$ cat config.mk
export PLATFORM = ihp-sg13g2
export DESIGN_NAME = gpio_core_flat
export DESIGN_NICKNAME = d
export VERILOG_FILES = /design/src/rtl/gpio_reg_if.sv /design/src/rtl/gpio_core.sv /design/src/flat_wrapper.sv
export SDC_FILE = /design/constraint.sdc
export NUM_CORES = 1
export LEC_CHECK = 0
export BUFFER_PORTS_ARGS = -buffer_cell sg13g2_buf_4
export CAP_MARGIN = 15
export CELL_PAD_IN_SITES_DETAIL_PLACEMENT = 1
export CELL_PAD_IN_SITES_GLOBAL_PLACEMENT = 1
export CORE_MARGIN = 30
export CORE_UTILIZATION = 40
export DETAILED_ROUTE_END_ITERATION = 16
export PLACE_DENSITY_LB_ADDON = 0.1
export SYNTH_ARGS = -nofsm -noshare
export SYNTH_HDL_FRONTEND = slang
export SYNTH_SLANG_ARGS = --single-unit
$ cat constraint.sdc
create_clock -name clk_i -period 2.3 [get_ports clk_i]
set_input_delay 0.345 -clock clk_i [delete_from_list [all_inputs] [get_ports clk_i]]
set_output_delay 0.345 -clock clk_i [all_outputs]
set_load 0.03 [all_outputs]
$ cat src/rtl/gpio_reg_if.sv
// Register-block <-> GPIO core field bundle (reg2hw q/qe toward the core, hw2reg d/de back).
interface gpio_reg_if;
  logic [31:0] reg2hw_intr_state_q;
  logic [31:0] reg2hw_intr_enable_q;
  logic [31:0] reg2hw_intr_test_q;
  logic        reg2hw_intr_test_qe;
  logic [31:0] reg2hw_direct_out_q;
  logic        reg2hw_direct_out_qe;
  logic [15:0] reg2hw_masked_out_lower_mask_q;
  logic [15:0] reg2hw_masked_out_lower_data_q;
  logic        reg2hw_masked_out_lower_qe;
  logic [15:0] reg2hw_masked_out_upper_mask_q;
  logic [15:0] reg2hw_masked_out_upper_data_q;
  logic        reg2hw_masked_out_upper_qe;
  logic [31:0] reg2hw_direct_oe_q;
  logic        reg2hw_direct_oe_qe;
  logic [15:0] reg2hw_masked_oe_lower_mask_q;
  logic [15:0] reg2hw_masked_oe_lower_data_q;
  logic        reg2hw_masked_oe_lower_qe;
  logic [15:0] reg2hw_masked_oe_upper_mask_q;
  logic [15:0] reg2hw_masked_oe_upper_data_q;
  logic        reg2hw_masked_oe_upper_qe;
  logic [31:0] reg2hw_intr_ctrl_en_rising_q;
  logic [31:0] reg2hw_intr_ctrl_en_falling_q;
  logic [31:0] reg2hw_intr_ctrl_en_lvlhigh_q;
  logic [31:0] reg2hw_intr_ctrl_en_lvllow_q;
  logic [31:0] reg2hw_ctrl_en_input_filter_q;

  logic [31:0] hw2reg_intr_state_d;
  logic        hw2reg_intr_state_de;
  logic [31:0] hw2reg_data_in_d;
  logic        hw2reg_data_in_de;
  logic [31:0] hw2reg_direct_out_d;
  logic [31:0] hw2reg_direct_oe_d;
  logic [15:0] hw2reg_masked_out_lower_data_d;
  logic [15:0] hw2reg_masked_out_lower_mask_d;
  logic [15:0] hw2reg_masked_out_upper_data_d;
  logic [15:0] hw2reg_masked_out_upper_mask_d;
  logic [15:0] hw2reg_masked_oe_lower_data_d;
  logic [15:0] hw2reg_masked_oe_lower_mask_d;
  logic [15:0] hw2reg_masked_oe_upper_data_d;
  logic [15:0] hw2reg_masked_oe_upper_mask_d;
  logic        hw2reg_straps_data_in_valid_d;
  logic        hw2reg_straps_data_in_valid_de;
  logic [31:0] hw2reg_straps_data_in_d;
  logic        hw2reg_straps_data_in_de;

  modport master (
    output reg2hw_intr_state_q, reg2hw_intr_enable_q, reg2hw_intr_test_q, reg2hw_intr_test_qe,
           reg2hw_direct_out_q, reg2hw_direct_out_qe,
           reg2hw_masked_out_lower_mask_q, reg2hw_masked_out_lower_data_q, reg2hw_masked_out_lower_qe,
           reg2hw_masked_out_upper_mask_q, reg2hw_masked_out_upper_data_q, reg2hw_masked_out_upper_qe,
           reg2hw_direct_oe_q, reg2hw_direct_oe_qe,
           reg2hw_masked_oe_lower_mask_q, reg2hw_masked_oe_lower_data_q, reg2hw_masked_oe_lower_qe,
           reg2hw_masked_oe_upper_mask_q, reg2hw_masked_oe_upper_data_q, reg2hw_masked_oe_upper_qe,
           reg2hw_intr_ctrl_en_rising_q, reg2hw_intr_ctrl_en_falling_q,
           reg2hw_intr_ctrl_en_lvlhigh_q, reg2hw_intr_ctrl_en_lvllow_q,
           reg2hw_ctrl_en_input_filter_q,
    input  hw2reg_intr_state_d, hw2reg_intr_state_de, hw2reg_data_in_d, hw2reg_data_in_de,
           hw2reg_direct_out_d, hw2reg_direct_oe_d,
           hw2reg_masked_out_lower_data_d, hw2reg_masked_out_lower_mask_d,
           hw2reg_masked_out_upper_data_d, hw2reg_masked_out_upper_mask_d,
           hw2reg_masked_oe_lower_data_d, hw2reg_masked_oe_lower_mask_d,
           hw2reg_masked_oe_upper_data_d, hw2reg_masked_oe_upper_mask_d,
           hw2reg_straps_data_in_valid_d, hw2reg_straps_data_in_valid_de,
           hw2reg_straps_data_in_d, hw2reg_straps_data_in_de
  );

  modport slave (
    input  reg2hw_intr_state_q, reg2hw_intr_enable_q, reg2hw_intr_test_q, reg2hw_intr_test_qe,
           reg2hw_direct_out_q, reg2hw_direct_out_qe,
           reg2hw_masked_out_lower_mask_q, reg2hw_masked_out_lower_data_q, reg2hw_masked_out_lower_qe,
           reg2hw_masked_out_upper_mask_q, reg2hw_masked_out_upper_data_q, reg2hw_masked_out_upper_qe,
           reg2hw_direct_oe_q, reg2hw_direct_oe_qe,
           reg2hw_masked_oe_lower_mask_q, reg2hw_masked_oe_lower_data_q, reg2hw_masked_oe_lower_qe,
           reg2hw_masked_oe_upper_mask_q, reg2hw_masked_oe_upper_data_q, reg2hw_masked_oe_upper_qe,
           reg2hw_intr_ctrl_en_rising_q, reg2hw_intr_ctrl_en_falling_q,
           reg2hw_intr_ctrl_en_lvlhigh_q, reg2hw_intr_ctrl_en_lvllow_q,
           reg2hw_ctrl_en_input_filter_q,
    output hw2reg_intr_state_d, hw2reg_intr_state_de, hw2reg_data_in_d, hw2reg_data_in_de,
           hw2reg_direct_out_d, hw2reg_direct_oe_d,
           hw2reg_masked_out_lower_data_d, hw2reg_masked_out_lower_mask_d,
           hw2reg_masked_out_upper_data_d, hw2reg_masked_out_upper_mask_d,
           hw2reg_masked_oe_lower_data_d, hw2reg_masked_oe_lower_mask_d,
           hw2reg_masked_oe_upper_data_d, hw2reg_masked_oe_upper_mask_d,
           hw2reg_straps_data_in_valid_d, hw2reg_straps_data_in_valid_de,
           hw2reg_straps_data_in_d, hw2reg_straps_data_in_de
  );
endinterface

$ cat src/rtl/gpio_core.sv
// GPIO core: output/OE registers, synchronised + glitch-filtered inputs,
// interrupt event detection and one-shot strap capture after reset.
//
// Strap FSM
//   state      | meaning
//   ST_WAIT    | counting 3 clocks after reset release
//   ST_CAPTURE | one cycle: latch filtered inputs into the strap registers
//   ST_DONE    | straps held, no recapture until next reset
module gpio_core #(
  parameter int NumIO        = 32,
  parameter int FilterCycles = 16
) (
  input  logic             clk_i,
  input  logic             rst_ni,
  input  logic [NumIO-1:0] cio_gpio_i,
  output logic [NumIO-1:0] cio_gpio_o,
  output logic [NumIO-1:0] cio_gpio_en_o,
  output logic [NumIO-1:0] intr_gpio_o,
  gpio_reg_if.slave        regs
);

  typedef enum logic [1:0] {ST_WAIT, ST_CAPTURE, ST_DONE} strap_state_e;

  localparam logic [3:0] CntMax = 4'(FilterCycles - 1);

  logic [NumIO-1:0]      out_q, out_d, oe_q, oe_d;
  logic [NumIO-1:0]      sync1_q, sync2_q, filt_q, filt_d, prev_q;
  logic [NumIO-1:0][3:0] cnt_q, cnt_d;
  logic [NumIO-1:0]      ev;
  logic                  data_in_de_q;
  strap_state_e          state_q, state_d;
  logic [1:0]            wcnt_q, wcnt_d;
  logic                  capture;
  logic [NumIO-1:0]      straps_q;
  logic                  straps_valid_q, straps_de_q;

  function automatic logic [31:0] reg_write(
    input logic [31:0] cur,
    input logic        dir_qe,
    input logic [31:0] dir_q,
    input logic        lo_qe,
    input logic [15:0] lo_mask, lo_data,
    input logic        hi_qe,
    input logic [15:0] hi_mask, hi_data
  );
    logic [31:0] r;
    r = cur;
    if (dir_qe) begin
      r = dir_q;
    end else begin
      if (lo_qe) r[15:0]  = (cur[15:0]  & ~lo_mask) | (lo_data & lo_mask);
      if (hi_qe) r[31:16] = (cur[31:16] & ~hi_mask) | (hi_data & hi_mask);
    end
    return r;
  endfunction

  always_comb begin
    out_d = reg_write(out_q, regs.reg2hw_direct_out_qe, regs.reg2hw_direct_out_q,
                      regs.reg2hw_masked_out_lower_qe, regs.reg2hw_masked_out_lower_mask_q,
                      regs.reg2hw_masked_out_lower_data_q,
                      regs.reg2hw_masked_out_upper_qe, regs.reg2hw_masked_out_upper_mask_q,
                      regs.reg2hw_masked_out_upper_data_q);
    oe_d  = reg_write(oe_q, regs.reg2hw_direct_oe_qe, regs.reg2hw_direct_oe_q,
                      regs.reg2hw_masked_oe_lower_qe, regs.reg2hw_masked_oe_lower_mask_q,
                      regs.reg2hw_masked_oe_lower_data_q,
                      regs.reg2hw_masked_oe_upper_qe, regs.reg2hw_masked_oe_upper_mask_q,
                      regs.reg2hw_masked_oe_upper_data_q);
  end

  // Per-bit debounce: filt only follows sync2 after FilterCycles disagreeing samples
  always_comb begin
    filt_d = filt_q;
    cnt_d  = '0;
    for (int k = 0; k < NumIO; k++) begin
      if (!regs.reg2hw_ctrl_en_input_filter_q[k]) begin
        filt_d[k] = sync2_q[k];
      end else if (sync2_q[k] != filt_q[k]) begin
        if (cnt_q[k] == CntMax) filt_d[k] = sync2_q[k];
        else                    cnt_d[k]  = cnt_q[k] + 4'd1;
      end
    end
  end

  always_ff @(posedge clk_i or negedge rst_ni) begin
    if (!rst_ni) begin
      out_q        <= '0;
      oe_q         <= '0;
      sync1_q      <= '0;
      sync2_q      <= '0;
      filt_q       <= '0;
      prev_q       <= '0;
      cnt_q        <= '0;
      data_in_de_q <= 1'b0;
    end else begin
      out_q        <= out_d;
      oe_q         <= oe_d;
      sync1_q      <= cio_gpio_i;
      sync2_q      <= sync1_q;
      filt_q       <= filt_d;
      prev_q       <= filt_q;
      cnt_q        <= cnt_d;
      data_in_de_q <= 1'b1;
    end
  end

  // Combinational interrupt paths are forced low while reset is held
  always_comb begin
    ev = (regs.reg2hw_intr_ctrl_en_rising_q  &  filt_q & ~prev_q) |
         (regs.reg2hw_intr_ctrl_en_falling_q & ~filt_q &  prev_q) |
         (regs.reg2hw_intr_ctrl_en_lvlhigh_q &  filt_q)           |
         (regs.reg2hw_intr_ctrl_en_lvllow_q  & ~filt_q);
    if (regs.reg2hw_intr_test_qe) ev = ev | regs.reg2hw_intr_test_q;
    if (!rst_ni) ev = '0;
  end

  assign regs.hw2reg_intr_state_d  = rst_ni ? (regs.reg2hw_intr_state_q | ev) : '0;
  assign regs.hw2reg_intr_state_de = |ev;
  assign intr_gpio_o = rst_ni ? (regs.reg2hw_intr_state_q & regs.reg2hw_intr_enable_q) : '0;

  always_comb begin
    state_d = state_q;
    wcnt_d  = wcnt_q;
    capture = 1'b0;
    case (state_q)
      ST_WAIT: begin
        wcnt_d = wcnt_q + 2'd1;
        if (wcnt_q == 2'd2) state_d = ST_CAPTURE;
      end
      ST_CAPTURE: begin
        capture = 1'b1;
        state_d = ST_DONE;
      end
      default: state_d = ST_DONE;
    endcase
  end

  always_ff @(posedge clk_i or negedge rst_ni) begin
    if (!rst_ni) begin
      state_q        <= ST_WAIT;
      wcnt_q         <= 2'd0;
      straps_q       <= '0;
      straps_valid_q <= 1'b0;
      straps_de_q    <= 1'b0;
    end else begin
      state_q        <= state_d;
      wcnt_q         <= wcnt_d;
      straps_de_q    <= capture;
      straps_valid_q <= straps_valid_q | capture;
      if (capture) straps_q <= filt_q;
    end
  end

  assign cio_gpio_o    = out_q;
  assign cio_gpio_en_o = oe_q;

  assign regs.hw2reg_data_in_d               = filt_q;
  assign regs.hw2reg_data_in_de              = data_in_de_q;
  assign regs.hw2reg_direct_out_d            = out_q;
  assign regs.hw2reg_direct_oe_d             = oe_q;
  assign regs.hw2reg_masked_out_lower_data_d = out_q[15:0];
  assign regs.hw2reg_masked_out_upper_data_d = out_q[31:16];
  assign regs.hw2reg_masked_out_lower_mask_d = 16'h0;
  assign regs.hw2reg_masked_out_upper_mask_d = 16'h0;
  assign regs.hw2reg_masked_oe_lower_data_d  = oe_q[15:0];
  assign regs.hw2reg_masked_oe_upper_data_d  = oe_q[31:16];
  assign regs.hw2reg_masked_oe_lower_mask_d  = 16'h0;
  assign regs.hw2reg_masked_oe_upper_mask_d  = 16'h0;

  assign regs.hw2reg_straps_data_in_d        = straps_q;
  assign regs.hw2reg_straps_data_in_de       = straps_de_q;
  assign regs.hw2reg_straps_data_in_valid_d  = straps_valid_q;
  assign regs.hw2reg_straps_data_in_valid_de = straps_de_q;

endmodule

$ cat src/flat_wrapper.sv
// flat-port wrapper written by rule: the top's interface ports become plain ports
module gpio_core_flat 
#(
  parameter int NumIO        = 32,
  parameter int FilterCycles = 16
)
  (clk_i, rst_ni, cio_gpio_i, cio_gpio_o, cio_gpio_en_o, intr_gpio_o, regs_reg2hw_intr_state_q, regs_reg2hw_intr_enable_q, regs_reg2hw_intr_test_q, regs_reg2hw_intr_test_qe, regs_reg2hw_direct_out_q, regs_reg2hw_direct_out_qe, regs_reg2hw_masked_out_lower_mask_q, regs_reg2hw_masked_out_lower_data_q, regs_reg2hw_masked_out_lower_qe, regs_reg2hw_masked_out_upper_mask_q, regs_reg2hw_masked_out_upper_data_q, regs_reg2hw_masked_out_upper_qe, regs_reg2hw_direct_oe_q, regs_reg2hw_direct_oe_qe, regs_reg2hw_masked_oe_lower_mask_q, regs_reg2hw_masked_oe_lower_data_q, regs_reg2hw_masked_oe_lower_qe, regs_reg2hw_masked_oe_upper_mask_q, regs_reg2hw_masked_oe_upper_data_q, regs_reg2hw_masked_oe_upper_qe, regs_reg2hw_intr_ctrl_en_rising_q, regs_reg2hw_intr_ctrl_en_falling_q, regs_reg2hw_intr_ctrl_en_lvlhigh_q, regs_reg2hw_intr_ctrl_en_lvllow_q, regs_reg2hw_ctrl_en_input_filter_q, regs_hw2reg_intr_state_d, regs_hw2reg_intr_state_de, regs_hw2reg_data_in_d, regs_hw2reg_data_in_de, regs_hw2reg_direct_out_d, regs_hw2reg_direct_oe_d, regs_hw2reg_masked_out_lower_data_d, regs_hw2reg_masked_out_lower_mask_d, regs_hw2reg_masked_out_upper_data_d, regs_hw2reg_masked_out_upper_mask_d, regs_hw2reg_masked_oe_lower_data_d, regs_hw2reg_masked_oe_lower_mask_d, regs_hw2reg_masked_oe_upper_data_d, regs_hw2reg_masked_oe_upper_mask_d, regs_hw2reg_straps_data_in_valid_d, regs_hw2reg_straps_data_in_valid_de, regs_hw2reg_straps_data_in_d, regs_hw2reg_straps_data_in_de);
  gpio_reg_if regs_i ();
  input  logic clk_i;
  input  logic rst_ni;
  input  logic [NumIO-1:0] cio_gpio_i;
  output logic [NumIO-1:0] cio_gpio_o;
  output logic [NumIO-1:0] cio_gpio_en_o;
  output logic [NumIO-1:0] intr_gpio_o;
  input wire logic [$bits(regs_i.reg2hw_intr_state_q)-1:0] regs_reg2hw_intr_state_q;
  input wire logic [$bits(regs_i.reg2hw_intr_enable_q)-1:0] regs_reg2hw_intr_enable_q;
  input wire logic [$bits(regs_i.reg2hw_intr_test_q)-1:0] regs_reg2hw_intr_test_q;
  input wire logic [$bits(regs_i.reg2hw_intr_test_qe)-1:0] regs_reg2hw_intr_test_qe;
  input wire logic [$bits(regs_i.reg2hw_direct_out_q)-1:0] regs_reg2hw_direct_out_q;
  input wire logic [$bits(regs_i.reg2hw_direct_out_qe)-1:0] regs_reg2hw_direct_out_qe;
  input wire logic [$bits(regs_i.reg2hw_masked_out_lower_mask_q)-1:0] regs_reg2hw_masked_out_lower_mask_q;
  input wire logic [$bits(regs_i.reg2hw_masked_out_lower_data_q)-1:0] regs_reg2hw_masked_out_lower_data_q;
  input wire logic [$bits(regs_i.reg2hw_masked_out_lower_qe)-1:0] regs_reg2hw_masked_out_lower_qe;
  input wire logic [$bits(regs_i.reg2hw_masked_out_upper_mask_q)-1:0] regs_reg2hw_masked_out_upper_mask_q;
  input wire logic [$bits(regs_i.reg2hw_masked_out_upper_data_q)-1:0] regs_reg2hw_masked_out_upper_data_q;
  input wire logic [$bits(regs_i.reg2hw_masked_out_upper_qe)-1:0] regs_reg2hw_masked_out_upper_qe;
  input wire logic [$bits(regs_i.reg2hw_direct_oe_q)-1:0] regs_reg2hw_direct_oe_q;
  input wire logic [$bits(regs_i.reg2hw_direct_oe_qe)-1:0] regs_reg2hw_direct_oe_qe;
  input wire logic [$bits(regs_i.reg2hw_masked_oe_lower_mask_q)-1:0] regs_reg2hw_masked_oe_lower_mask_q;
  input wire logic [$bits(regs_i.reg2hw_masked_oe_lower_data_q)-1:0] regs_reg2hw_masked_oe_lower_data_q;
  input wire logic [$bits(regs_i.reg2hw_masked_oe_lower_qe)-1:0] regs_reg2hw_masked_oe_lower_qe;
  input wire logic [$bits(regs_i.reg2hw_masked_oe_upper_mask_q)-1:0] regs_reg2hw_masked_oe_upper_mask_q;
  input wire logic [$bits(regs_i.reg2hw_masked_oe_upper_data_q)-1:0] regs_reg2hw_masked_oe_upper_data_q;
  input wire logic [$bits(regs_i.reg2hw_masked_oe_upper_qe)-1:0] regs_reg2hw_masked_oe_upper_qe;
  input wire logic [$bits(regs_i.reg2hw_intr_ctrl_en_rising_q)-1:0] regs_reg2hw_intr_ctrl_en_rising_q;
  input wire logic [$bits(regs_i.reg2hw_intr_ctrl_en_falling_q)-1:0] regs_reg2hw_intr_ctrl_en_falling_q;
  input wire logic [$bits(regs_i.reg2hw_intr_ctrl_en_lvlhigh_q)-1:0] regs_reg2hw_intr_ctrl_en_lvlhigh_q;
  input wire logic [$bits(regs_i.reg2hw_intr_ctrl_en_lvllow_q)-1:0] regs_reg2hw_intr_ctrl_en_lvllow_q;
  input wire logic [$bits(regs_i.reg2hw_ctrl_en_input_filter_q)-1:0] regs_reg2hw_ctrl_en_input_filter_q;
  output wire logic [$bits(regs_i.hw2reg_intr_state_d)-1:0] regs_hw2reg_intr_state_d;
  output wire logic [$bits(regs_i.hw2reg_intr_state_de)-1:0] regs_hw2reg_intr_state_de;
  output wire logic [$bits(regs_i.hw2reg_data_in_d)-1:0] regs_hw2reg_data_in_d;
  output wire logic [$bits(regs_i.hw2reg_data_in_de)-1:0] regs_hw2reg_data_in_de;
  output wire logic [$bits(regs_i.hw2reg_direct_out_d)-1:0] regs_hw2reg_direct_out_d;
  output wire logic [$bits(regs_i.hw2reg_direct_oe_d)-1:0] regs_hw2reg_direct_oe_d;
  output wire logic [$bits(regs_i.hw2reg_masked_out_lower_data_d)-1:0] regs_hw2reg_masked_out_lower_data_d;
  output wire logic [$bits(regs_i.hw2reg_masked_out_lower_mask_d)-1:0] regs_hw2reg_masked_out_lower_mask_d;
  output wire logic [$bits(regs_i.hw2reg_masked_out_upper_data_d)-1:0] regs_hw2reg_masked_out_upper_data_d;
  output wire logic [$bits(regs_i.hw2reg_masked_out_upper_mask_d)-1:0] regs_hw2reg_masked_out_upper_mask_d;
  output wire logic [$bits(regs_i.hw2reg_masked_oe_lower_data_d)-1:0] regs_hw2reg_masked_oe_lower_data_d;
  output wire logic [$bits(regs_i.hw2reg_masked_oe_lower_mask_d)-1:0] regs_hw2reg_masked_oe_lower_mask_d;
  output wire logic [$bits(regs_i.hw2reg_masked_oe_upper_data_d)-1:0] regs_hw2reg_masked_oe_upper_data_d;
  output wire logic [$bits(regs_i.hw2reg_masked_oe_upper_mask_d)-1:0] regs_hw2reg_masked_oe_upper_mask_d;
  output wire logic [$bits(regs_i.hw2reg_straps_data_in_valid_d)-1:0] regs_hw2reg_straps_data_in_valid_d;
  output wire logic [$bits(regs_i.hw2reg_straps_data_in_valid_de)-1:0] regs_hw2reg_straps_data_in_valid_de;
  output wire logic [$bits(regs_i.hw2reg_straps_data_in_d)-1:0] regs_hw2reg_straps_data_in_d;
  output wire logic [$bits(regs_i.hw2reg_straps_data_in_de)-1:0] regs_hw2reg_straps_data_in_de;
  assign regs_i.reg2hw_intr_state_q = regs_reg2hw_intr_state_q;
  assign regs_i.reg2hw_intr_enable_q = regs_reg2hw_intr_enable_q;
  assign regs_i.reg2hw_intr_test_q = regs_reg2hw_intr_test_q;
  assign regs_i.reg2hw_intr_test_qe = regs_reg2hw_intr_test_qe;
  assign regs_i.reg2hw_direct_out_q = regs_reg2hw_direct_out_q;
  assign regs_i.reg2hw_direct_out_qe = regs_reg2hw_direct_out_qe;
  assign regs_i.reg2hw_masked_out_lower_mask_q = regs_reg2hw_masked_out_lower_mask_q;
  assign regs_i.reg2hw_masked_out_lower_data_q = regs_reg2hw_masked_out_lower_data_q;
  assign regs_i.reg2hw_masked_out_lower_qe = regs_reg2hw_masked_out_lower_qe;
  assign regs_i.reg2hw_masked_out_upper_mask_q = regs_reg2hw_masked_out_upper_mask_q;
  assign regs_i.reg2hw_masked_out_upper_data_q = regs_reg2hw_masked_out_upper_data_q;
  assign regs_i.reg2hw_masked_out_upper_qe = regs_reg2hw_masked_out_upper_qe;
  assign regs_i.reg2hw_direct_oe_q = regs_reg2hw_direct_oe_q;
  assign regs_i.reg2hw_direct_oe_qe = regs_reg2hw_direct_oe_qe;
  assign regs_i.reg2hw_masked_oe_lower_mask_q = regs_reg2hw_masked_oe_lower_mask_q;
  assign regs_i.reg2hw_masked_oe_lower_data_q = regs_reg2hw_masked_oe_lower_data_q;
  assign regs_i.reg2hw_masked_oe_lower_qe = regs_reg2hw_masked_oe_lower_qe;
  assign regs_i.reg2hw_masked_oe_upper_mask_q = regs_reg2hw_masked_oe_upper_mask_q;
  assign regs_i.reg2hw_masked_oe_upper_data_q = regs_reg2hw_masked_oe_upper_data_q;
  assign regs_i.reg2hw_masked_oe_upper_qe = regs_reg2hw_masked_oe_upper_qe;
  assign regs_i.reg2hw_intr_ctrl_en_rising_q = regs_reg2hw_intr_ctrl_en_rising_q;
  assign regs_i.reg2hw_intr_ctrl_en_falling_q = regs_reg2hw_intr_ctrl_en_falling_q;
  assign regs_i.reg2hw_intr_ctrl_en_lvlhigh_q = regs_reg2hw_intr_ctrl_en_lvlhigh_q;
  assign regs_i.reg2hw_intr_ctrl_en_lvllow_q = regs_reg2hw_intr_ctrl_en_lvllow_q;
  assign regs_i.reg2hw_ctrl_en_input_filter_q = regs_reg2hw_ctrl_en_input_filter_q;
  assign regs_hw2reg_intr_state_d = regs_i.hw2reg_intr_state_d;
  assign regs_hw2reg_intr_state_de = regs_i.hw2reg_intr_state_de;
  assign regs_hw2reg_data_in_d = regs_i.hw2reg_data_in_d;
  assign regs_hw2reg_data_in_de = regs_i.hw2reg_data_in_de;
  assign regs_hw2reg_direct_out_d = regs_i.hw2reg_direct_out_d;
  assign regs_hw2reg_direct_oe_d = regs_i.hw2reg_direct_oe_d;
  assign regs_hw2reg_masked_out_lower_data_d = regs_i.hw2reg_masked_out_lower_data_d;
  assign regs_hw2reg_masked_out_lower_mask_d = regs_i.hw2reg_masked_out_lower_mask_d;
  assign regs_hw2reg_masked_out_upper_data_d = regs_i.hw2reg_masked_out_upper_data_d;
  assign regs_hw2reg_masked_out_upper_mask_d = regs_i.hw2reg_masked_out_upper_mask_d;
  assign regs_hw2reg_masked_oe_lower_data_d = regs_i.hw2reg_masked_oe_lower_data_d;
  assign regs_hw2reg_masked_oe_lower_mask_d = regs_i.hw2reg_masked_oe_lower_mask_d;
  assign regs_hw2reg_masked_oe_upper_data_d = regs_i.hw2reg_masked_oe_upper_data_d;
  assign regs_hw2reg_masked_oe_upper_mask_d = regs_i.hw2reg_masked_oe_upper_mask_d;
  assign regs_hw2reg_straps_data_in_valid_d = regs_i.hw2reg_straps_data_in_valid_d;
  assign regs_hw2reg_straps_data_in_valid_de = regs_i.hw2reg_straps_data_in_valid_de;
  assign regs_hw2reg_straps_data_in_d = regs_i.hw2reg_straps_data_in_d;
  assign regs_hw2reg_straps_data_in_de = regs_i.hw2reg_straps_data_in_de;
  gpio_core #(.NumIO(NumIO), .FilterCycles(FilterCycles)) u_core (.clk_i(clk_i), .rst_ni(rst_ni), .cio_gpio_i(cio_gpio_i), .cio_gpio_o(cio_gpio_o), .cio_gpio_en_o(cio_gpio_en_o), .intr_gpio_o(intr_gpio_o), .regs(regs_i));
endmodule
==> results.txt, run 1 <==
The maximum root-to-sink buffer count came out at 3. In this run the horizontal extent of the chip is 335 µm. After synthesis, the cell types taking the most area are dfrbpq_1 58%, mux2_1 11%, buf_1 5.3%. The data required time at the worst endpoint came out at 1.96 ns.

The wire length of the first global-routing pass came out at 137,000 µm. Sorting the synthesized cells by how often they occur yields 359 x dfrbpq_1, 223 x buf_1, 182 x mux2_1. The startpoint identified for the worst register-to-register timing path is u_core.state_q[1]$_DFFE_PN0P_.

The relative max-transition margin came out at 0.854. For the pin with the worst max-slew slack, the measured transition is 0.365 ns. The number of standard cells after synthesis came out at 1,594. The delay of the slowest cell on the worst path is 0.29 ns.

STA classifies the critical path endpoint as an output pin. The startpoint class of the critical path is a primary input. The worst vdd rail ir drop came out at 11.0 mV. Summing every instance area after synthesis gives 30,300 µm². In this run, the number of DRC markers left after iteration 0 of detailed routing was 530. The post-CTS setup-driven buffer insertion count came out at 0. In this run the clock root is driven by a buf_8. The share of the cycle needed by the critical path after routing is 0.901. The final design utilization came out at 0.588. The design draws 16.7 mW. The worst hold path begins at cio_gpio_i[29].

The post-detailed-route count of antenna-violating nets is 0. The global placement routability congestion came out at 0.665. Traced cell by cell, the critical path runs through buf_4 > buf_1 > a221oi_1 > nand4_1 > nor4_2 > buf_1 > a21oi_2 > buf_4.

The flow inserted 0 tap cells. The length of the first detailed-routing pass in iterations is 4. The share of layout cells above drive strength 1 came out at 0.366. For this run, the total global-route usage over all layers was measured as 0.113.

Yosys instantiated no cell more often than dfrbpq_1. Along the worst path, the maximum fanout reaches 8. The synthesized design spends more area on one cell type than any other, namely dfrbpq_1. The most critical setup path has its startpoint at regs_reg2hw_intr_test_qe. The total global routing overflow is 0. The fraction of synthesized cell area taken by the top area cell type came out at 0.580. The leakage dissipation is 2130 nW. The share of the Yosys chip area taken by registers is 0.580.

The vias per cell came out at 5.49. The final setup violation count is 0. The clock period minus worst slack came out at 2.07 ns.

At the end of the flow, the number of nets in the layout was 2,891. The number of remaining DRC errors is 0. The count of input and output buffers came out at 813. The starting density of the core is 0.405. The clock net in this run drives a total of 359 sinks.

The path class of the lowest-slack min-delay path is primary input to register. The pin count of the biggest net entering global routing is 9. The number of buffers inserted during clock tree synthesis came out at 54. The total die area came out at 113,000 µm². In this run the power density over the cells is 381 nW/µm². The gate family responsible for the most delay along the worst path is buffers and inverters.

The die extent in y is 335 µm. The cell at the slowest stage of the critical path is nor4_2. The number of max-cap violations came out at 0. Each instance of the synthesized netlist takes up on average 19.0 µm². The layout-stage area growth over the synthesis result is 44.9%. The total via count in the routed design is 13,200. The endpoint arrival time on the critical path is 1.73 ns.

Along the worst hold path, the cell count comes to 1. The I/O pin total came out at 878. Setup repair after global routing left no endpoint under its margin. The placed wire-length estimate is 88,500 µm.

The flow ran to the end, and the final reports show no timing, DRC or antenna violations. The least setup slack across all paths after layout is 0.228 ns. In this run the critical register-to-register path is captured at u_core.regs.hw2reg_straps_data_in_d[8]$_DFFE_PN0P_. TritonCTS built the clock tree. After clock tree synthesis, the clock-pin slew on the worst setup and hold paths is 0.03 ns. The number of pins with negative max-slew slack in the final report came out at 0. For the worst-skew pair, the clock arrives at the later sink with an insertion delay of 0.33 ns. The final-layout fill cell count is 4,509. For this run, the leading register cell type out of synthesis is dfrbpq_1. The setup slack at placement came out at -0.122 ns. The via count of the first global-routing pass is 15,000. The final hold violation count is 0.

The area of the placeable core came out at 74,900 µm². The final routed wire length divided by cell count came out at 42.0 µm. For this run, the top clock speed supported by timing is 483 MHz. The largest clock skew in the final design came out at 0.0106 ns. The count of buffer and inverter cells on the critical path came out at 4. The number of cells on the worst reg-to-reg path is 4. The post-synthesis register bit count came out at 359. The path with the worst hold slack has its endpoint at u_core.sync1_q[29]$_DFF_PN0_. The register-to-register setup slack is 1.12 ns.

The max-fanout violation count is 0. The number of distinct standard cells referenced by the synthesized netlist is 29. The routed wire length came out at 101,000 µm. The number of antenna violations at the first check in global routing is 0. The H-tree was split into 3 levels. Row generation in the floorplan step produced 72 rows.

The critical path is of the primary input to output pin type. For this run, the number of Yosys warnings is 1.
## logic make-up (layout without fill, tap and decap cells)
group	after synthesis	after routing	synth area share
AO/OA/AOI/OAI	150	150	0.0493
buffers and inverters	318	1065	0.0757
AND/OR/NAND/NOR	453	453	0.124
multiplexers	182	182	0.109
flip-flops	359	359	0.580
XOR/XNOR	130	130	0.0622
other	2	66	0.000478
## worst max-delay path by stage
stage               cells past startpoint                   endpoint
floorplan                               8  regs_hw2reg_intr_state_de
global placement                       10  regs_hw2reg_intr_state_de
detailed placement                     10  regs_hw2reg_intr_state_de
CTS                                    10  regs_hw2reg_intr_state_de
global route                            8  regs_hw2reg_intr_state_de
finish                                  8  regs_hw2reg_intr_state_de
## layout by cell type (no fill, tap or decap), drive strengths merged, types with 6 or more instances in the layout
cell / instances
a21o: 12
a21oi: 37
a221oi: 12
a22oi: 12
and3: 34
buf: 979
dfrbpq: 359
inv: 86
mux2: 182
nand2: 153
nand2b: 33
nand3: 39
nand4: 6
nor2: 152
nor2b: 12
nor3: 8
nor4: 7
o21ai: 77
or2: 6
tielo: 64
xnor2: 66
xor2: 64
## cell type report
type | count | area (µm²) | area share
Antenna cell | 1 | 5.44 | 0.000124
Clock buffer | 57 | 2390 | 0.0543
Clock inverter | 1 | 5.44 | 0.000124
Inverter | 85 | 463 | 0.0105
Multi-Input combinational cell | 915 | 10500 | 0.238
Sequential cell | 359 | 17600 | 0.400
Tie cell | 65 | 472 | 0.0107
Timing Repair Buffer | 922 | 12600 | 0.286
## through the flow
| stage | instances | cell area, µm² | hold WS (ns) | setup TNS, ns |
|---|---|---|---|---|
| after floorplan | 1657 | 30800 | 0.184 | 0 |
| after global placement | 2346 | 41600 | 0.184 | -0.106 |
| after detailed placement | 2346 | 41600 | 0.185 | -0.122 |
| after CTS | 2404 | 44000 | 0.0627 | 0 |
| after global routing | 2404 | 44000 | 0.0476 | 0 |
| final | 2405 | 44000 | 0.103 | 0 |
## registers in the layout, summed over array words and instances, names as in the netlist
signal and count:
u_core.sync2_q 32, u_core.cnt_q 128, u_core.wcnt_q 2, u_core.regs.hw2reg_straps_data_in_d 32
u_core.sync1_q 32, u_core.regs.hw2reg_straps_data_in_valid_d 1, u_core.regs.hw2reg_straps_data_in_de 1, u_core.prev_q 32
u_core.state_q 2, u_core.regs.hw2reg_data_in_de 1, u_core.cio_gpio_o 32, u_core.regs.hw2reg_data_in_d 32
u_core.cio_gpio_en_o 32
## per-layer routing
metal | routed length, µm | global-route usage | part of all wire
Metal2 | 52300 | 0.265 | 0.52
Metal5 | 108 | 0.000424 | 0.0011
Metal4 | 1340 | 0.00165 | 0.013
Metal3 | 47200 | 0.192 | 0.47
## power breakdown
part | internal (mW) | switching (mW) | total, mW
clock | 3.30 | 1.76 | 5.06
combinational | 1.26 | 1.27 | 2.54
sequential | 8.84 | 0.306 | 9.15
total | 13.4 | 3.34 | 16.7
## timing repair
item | CTS | global route
endpoints found under the setup margin | 1 | 1
pin swaps | 0 | 1
hold buffers | 0 | 0
gates resized for setup | 1 | 1
(Power assumes the default switching activity.)
==> inputs of run 2 (changes only) <==
--- a/config.mk
+++ b/config.mk
@@ -5,7 +5,7 @@
 export SDC_FILE = /design/constraint.sdc
 export NUM_CORES = 1
 export LEC_CHECK = 0
-export BUFFER_PORTS_ARGS = -buffer_cell sg13g2_buf_4
+export BUFFER_PORTS_ARGS = -buffer_cell sg13g2_buf_2
 export CAP_MARGIN = 15
 export CELL_PAD_IN_SITES_DETAIL_PLACEMENT = 1
 export CELL_PAD_IN_SITES_GLOBAL_PLACEMENT = 1
==> run 2 against run 1 <==
Against the previous run: combinational power down 16%; maximum frequency down 3.0%; routed wire length down 5.2%; non-clock buffer count down 4; final area down 10%; via count down 0.94%; sequential share of layout area up 4.5 points; setup slack worse by 0.064 ns; power down 2.7%; first-iteration DRC count down 2.1%; clock skew down 0.0037 ns; utilization down 5.9 points; critical endpoint unchanged; largest power group unchanged.
==> results.txt, run 2 (synthesis results as in run 1) <==
The area taken by flip-flops and latches is 17,600 µm². The die is 335 µm wide. The antenna diode instance count came out at 0. The register-to-register setup slack came out at 1.07 ns. The pin count of the biggest net entering global routing is 9. The final-layout fill cell count is 4,806. The share of the cycle needed by the critical path after routing came out at 0.929. The number of hold buffers added after CTS was 0.

The leakage dissipation is 2280 nW. The worst setup path is of the primary input to output pin kind. Setup violations remaining at the end of the flow were counted as 0. The layout-stage area growth over the synthesis result came out at 30.3%. The peak clock frequency supported by timing is 468 MHz. The total via count in the routed design came out at 13,100. The max-fanout violation count is 0.

The via count of the first global-routing pass is 14,800. The startpoint of the worst register-to-register path is u_core.state_q[1]$_DFFE_PN0P_. The worst register-to-register path ends at u_core.regs.hw2reg_straps_data_in_d[10]$_DFFE_PN0P_. The worst hold path begins at cio_gpio_i[14]. The TritonCTS sink count is 359.

The startpoint class of the critical path is a primary input. In the final timing run, aggregate negative setup slack is 0 ns. In the layout the commonest cells are 817 x buf_2, 359 x dfrbpq_1, 182 x mux2_1. The delay of the slowest cell on the worst path came out at 0.23 ns. Setup repair after global routing left no endpoint under its margin. The routed length on Metal3 is 44,500 µm.

The relative max-transition margin came out at 0.802. The number of flip-flops in the largest register is 128. Counting instances, the worst hold path has a depth of 1. The starting density of the core is 0.405. The largest clock skew in the final design is 0.00692 ns. The clock period could shrink to 2.14 ns. The H-tree generated during clock tree synthesis spans 3 levels. The final net count is 2,887. The vias per cell is 5.45. Data arrives at the worst endpoint at 1.79 ns. The worst vdd rail ir drop came out at 15.7 mV. The number of antenna violations at the first check in global routing came to 0. The I/O pin total is 878. The path class of the lowest-slack min-delay path is primary input to register. In this run the vertical extent of the chip is 335 µm. The cell count after placement is 2,342. The routed wire length came out at 95,700 µm. The run finished with clean final reports. The signal on the critical path passes through buf_2 > buf_4 > buf_1 > a221oi_1 > nand4_1 > nor4_2 > buf_1 > a21oi_2 > buf_2.

After routing the design area is 39,500 µm². The data required time at the worst endpoint came out at 1.96 ns. The clock insertion delay at the later pin of the skew report came out at 0.32 ns. The instance area after placement came out at 37,100 µm². The maximum fanout along the worst path is 8. The share of layout cells above drive strength 1 came out at 0.368. The count of input and output buffers came out at 813. The master cell of the clock root buffer is buf_8. u_core.cnt_q holds more flip-flops than any other register. TritonCTS built the clock tree. The number of standard-cell rows in the floorplan came out at 72. The area of the placeable core is 74,900 µm². The maximum root-to-sink buffer count came out at 3. The number of cells on the worst reg-to-reg path came out at 5.

The aggregate global-route resource usage is 0.106. The wire length of the first global-routing pass is 129,000 µm. The length of the first detailed-routing pass in iterations is 6. The clock-pin slew on the worst setup and hold paths is 0.03 ns. After detailed routing, the Metal4 layer carries 708 µm of wire. The length of routed wiring on Metal2 came out at 50,400 µm.

The global placement routability congestion is 0.669. After detailed routing, the number of remaining DRC violations is 0. The destination of the worst hold path is u_core.sync1_q[14]$_DFF_PN0_. The final hold violation count is 0. The multi-input logic area is 10,500 µm². The number of DRC markers in iteration 0 is 519. The number of max-cap violations came out at 0. The number of pins with negative max-slew slack in the final report is 0.

STA classifies the critical path endpoint as an output pin. The total global routing overflow came out at 0. The placed wire-length estimate is 83,500 µm. Dividing the detail-routed wire length by the instance count gives 39.9 µm. Once detail routing completed, the nets flagged for antenna violations numbered 0.

The actual transition at the worst max-transition pin is 0.496 ns. The flow inserted 0 tap cells. Leaving out fill and tap cells, the most frequent cell in the layout is buf_2. The number of buffers inserted during clock tree synthesis came out at 54. The finished layout holds 2,400 standard cells, fillers aside. The largest individual stage delay along the critical path comes from the cell a221oi_1. The floorplan step defined a die boundary enclosing 113,000 µm². The power density over cell area is 412 nW/µm².
run 2: changes by cell type in the layout (fill, tap and decap cells not counted):
cell	previous run	this run
antennanp	1	0
buf_1	106	98
buf_2	3	817
buf_4	813	3
run 2: cell type report:
cell class	instances	share of cell area
repair buffers	918	0.207
inverters	85	0.0117
clock buffers	57	0.0604
clock inverters	1	0.000138
tie cells	65	0.0119
flip-flops and latches	359	0.445
multi-input cells	915	0.264
run 2: worst max-delay path by stage:
stage | end | slack [ns] | depth (start not counted) | from
floorplan | regs_hw2reg_intr_state_de | 0.76 | 8 | regs_reg2hw_intr_test_qe
global placement | regs_hw2reg_intr_state_de | -0.01 | 10 | regs_reg2hw_intr_test_qe
detailed placement | regs_hw2reg_intr_state_de | -0.05 | 10 | regs_reg2hw_intr_test_qe
CTS | regs_hw2reg_intr_state_de | 0.08 | 10 | regs_reg2hw_intr_test_qe
global route | regs_hw2reg_intr_state_de | 0.02 | 9 | regs_reg2hw_intr_test_qe
finish | regs_hw2reg_intr_state_de | 0.16 | 9 | regs_reg2hw_intr_test_qe
run 2: metrics by stage:
step                      worst slack (ns)  hold slack [ns]  utilization  total power, mW
after global placement             -0.0124            0.184        0.496             11.3
final                                0.164            0.110        0.528             16.3
after CTS                           0.0822           0.0644        0.528             16.4
after detailed placement           -0.0500            0.185        0.496             11.3
after global routing                0.0202           0.0520        0.528             16.8
after floorplan                      0.761            0.184            -             10.3
run 2: worst max-delay path, delay by kind of cell:
kind	cells	cell delay (ns)
compound gates	2	0.31
simple gates	2	0.41
buf+inv	5	0.71
run 2: metal layers:
metal | part of all wire | up-vias | global-route usage
Metal3 | 0.47 | 99 | 0.179
Metal4 | 0.0074 | 5 | 0.000788
Metal1 | - | 6905 | -
Metal2 | 0.53 | 6071 | 0.249
Metal5 | 0.00067 | - | 0
run 2: power by group:
part | switching, mW | internal, mW
clock network | 1.74 | 3.30
registers | 0.282 | 8.84
logic | 1.26 | 0.868
total | 3.28 | 13.0
run 2: timing repair:
action | 4_1_cts | 5_1_grt
hold endpoints to repair | 0 | 0
pin swaps | 0 | 0
gates cloned | 0 | 0
resized for setup | 1 | 1
endpoints found under the setup margin | 1 | 1
setup buffers | 0 | 0
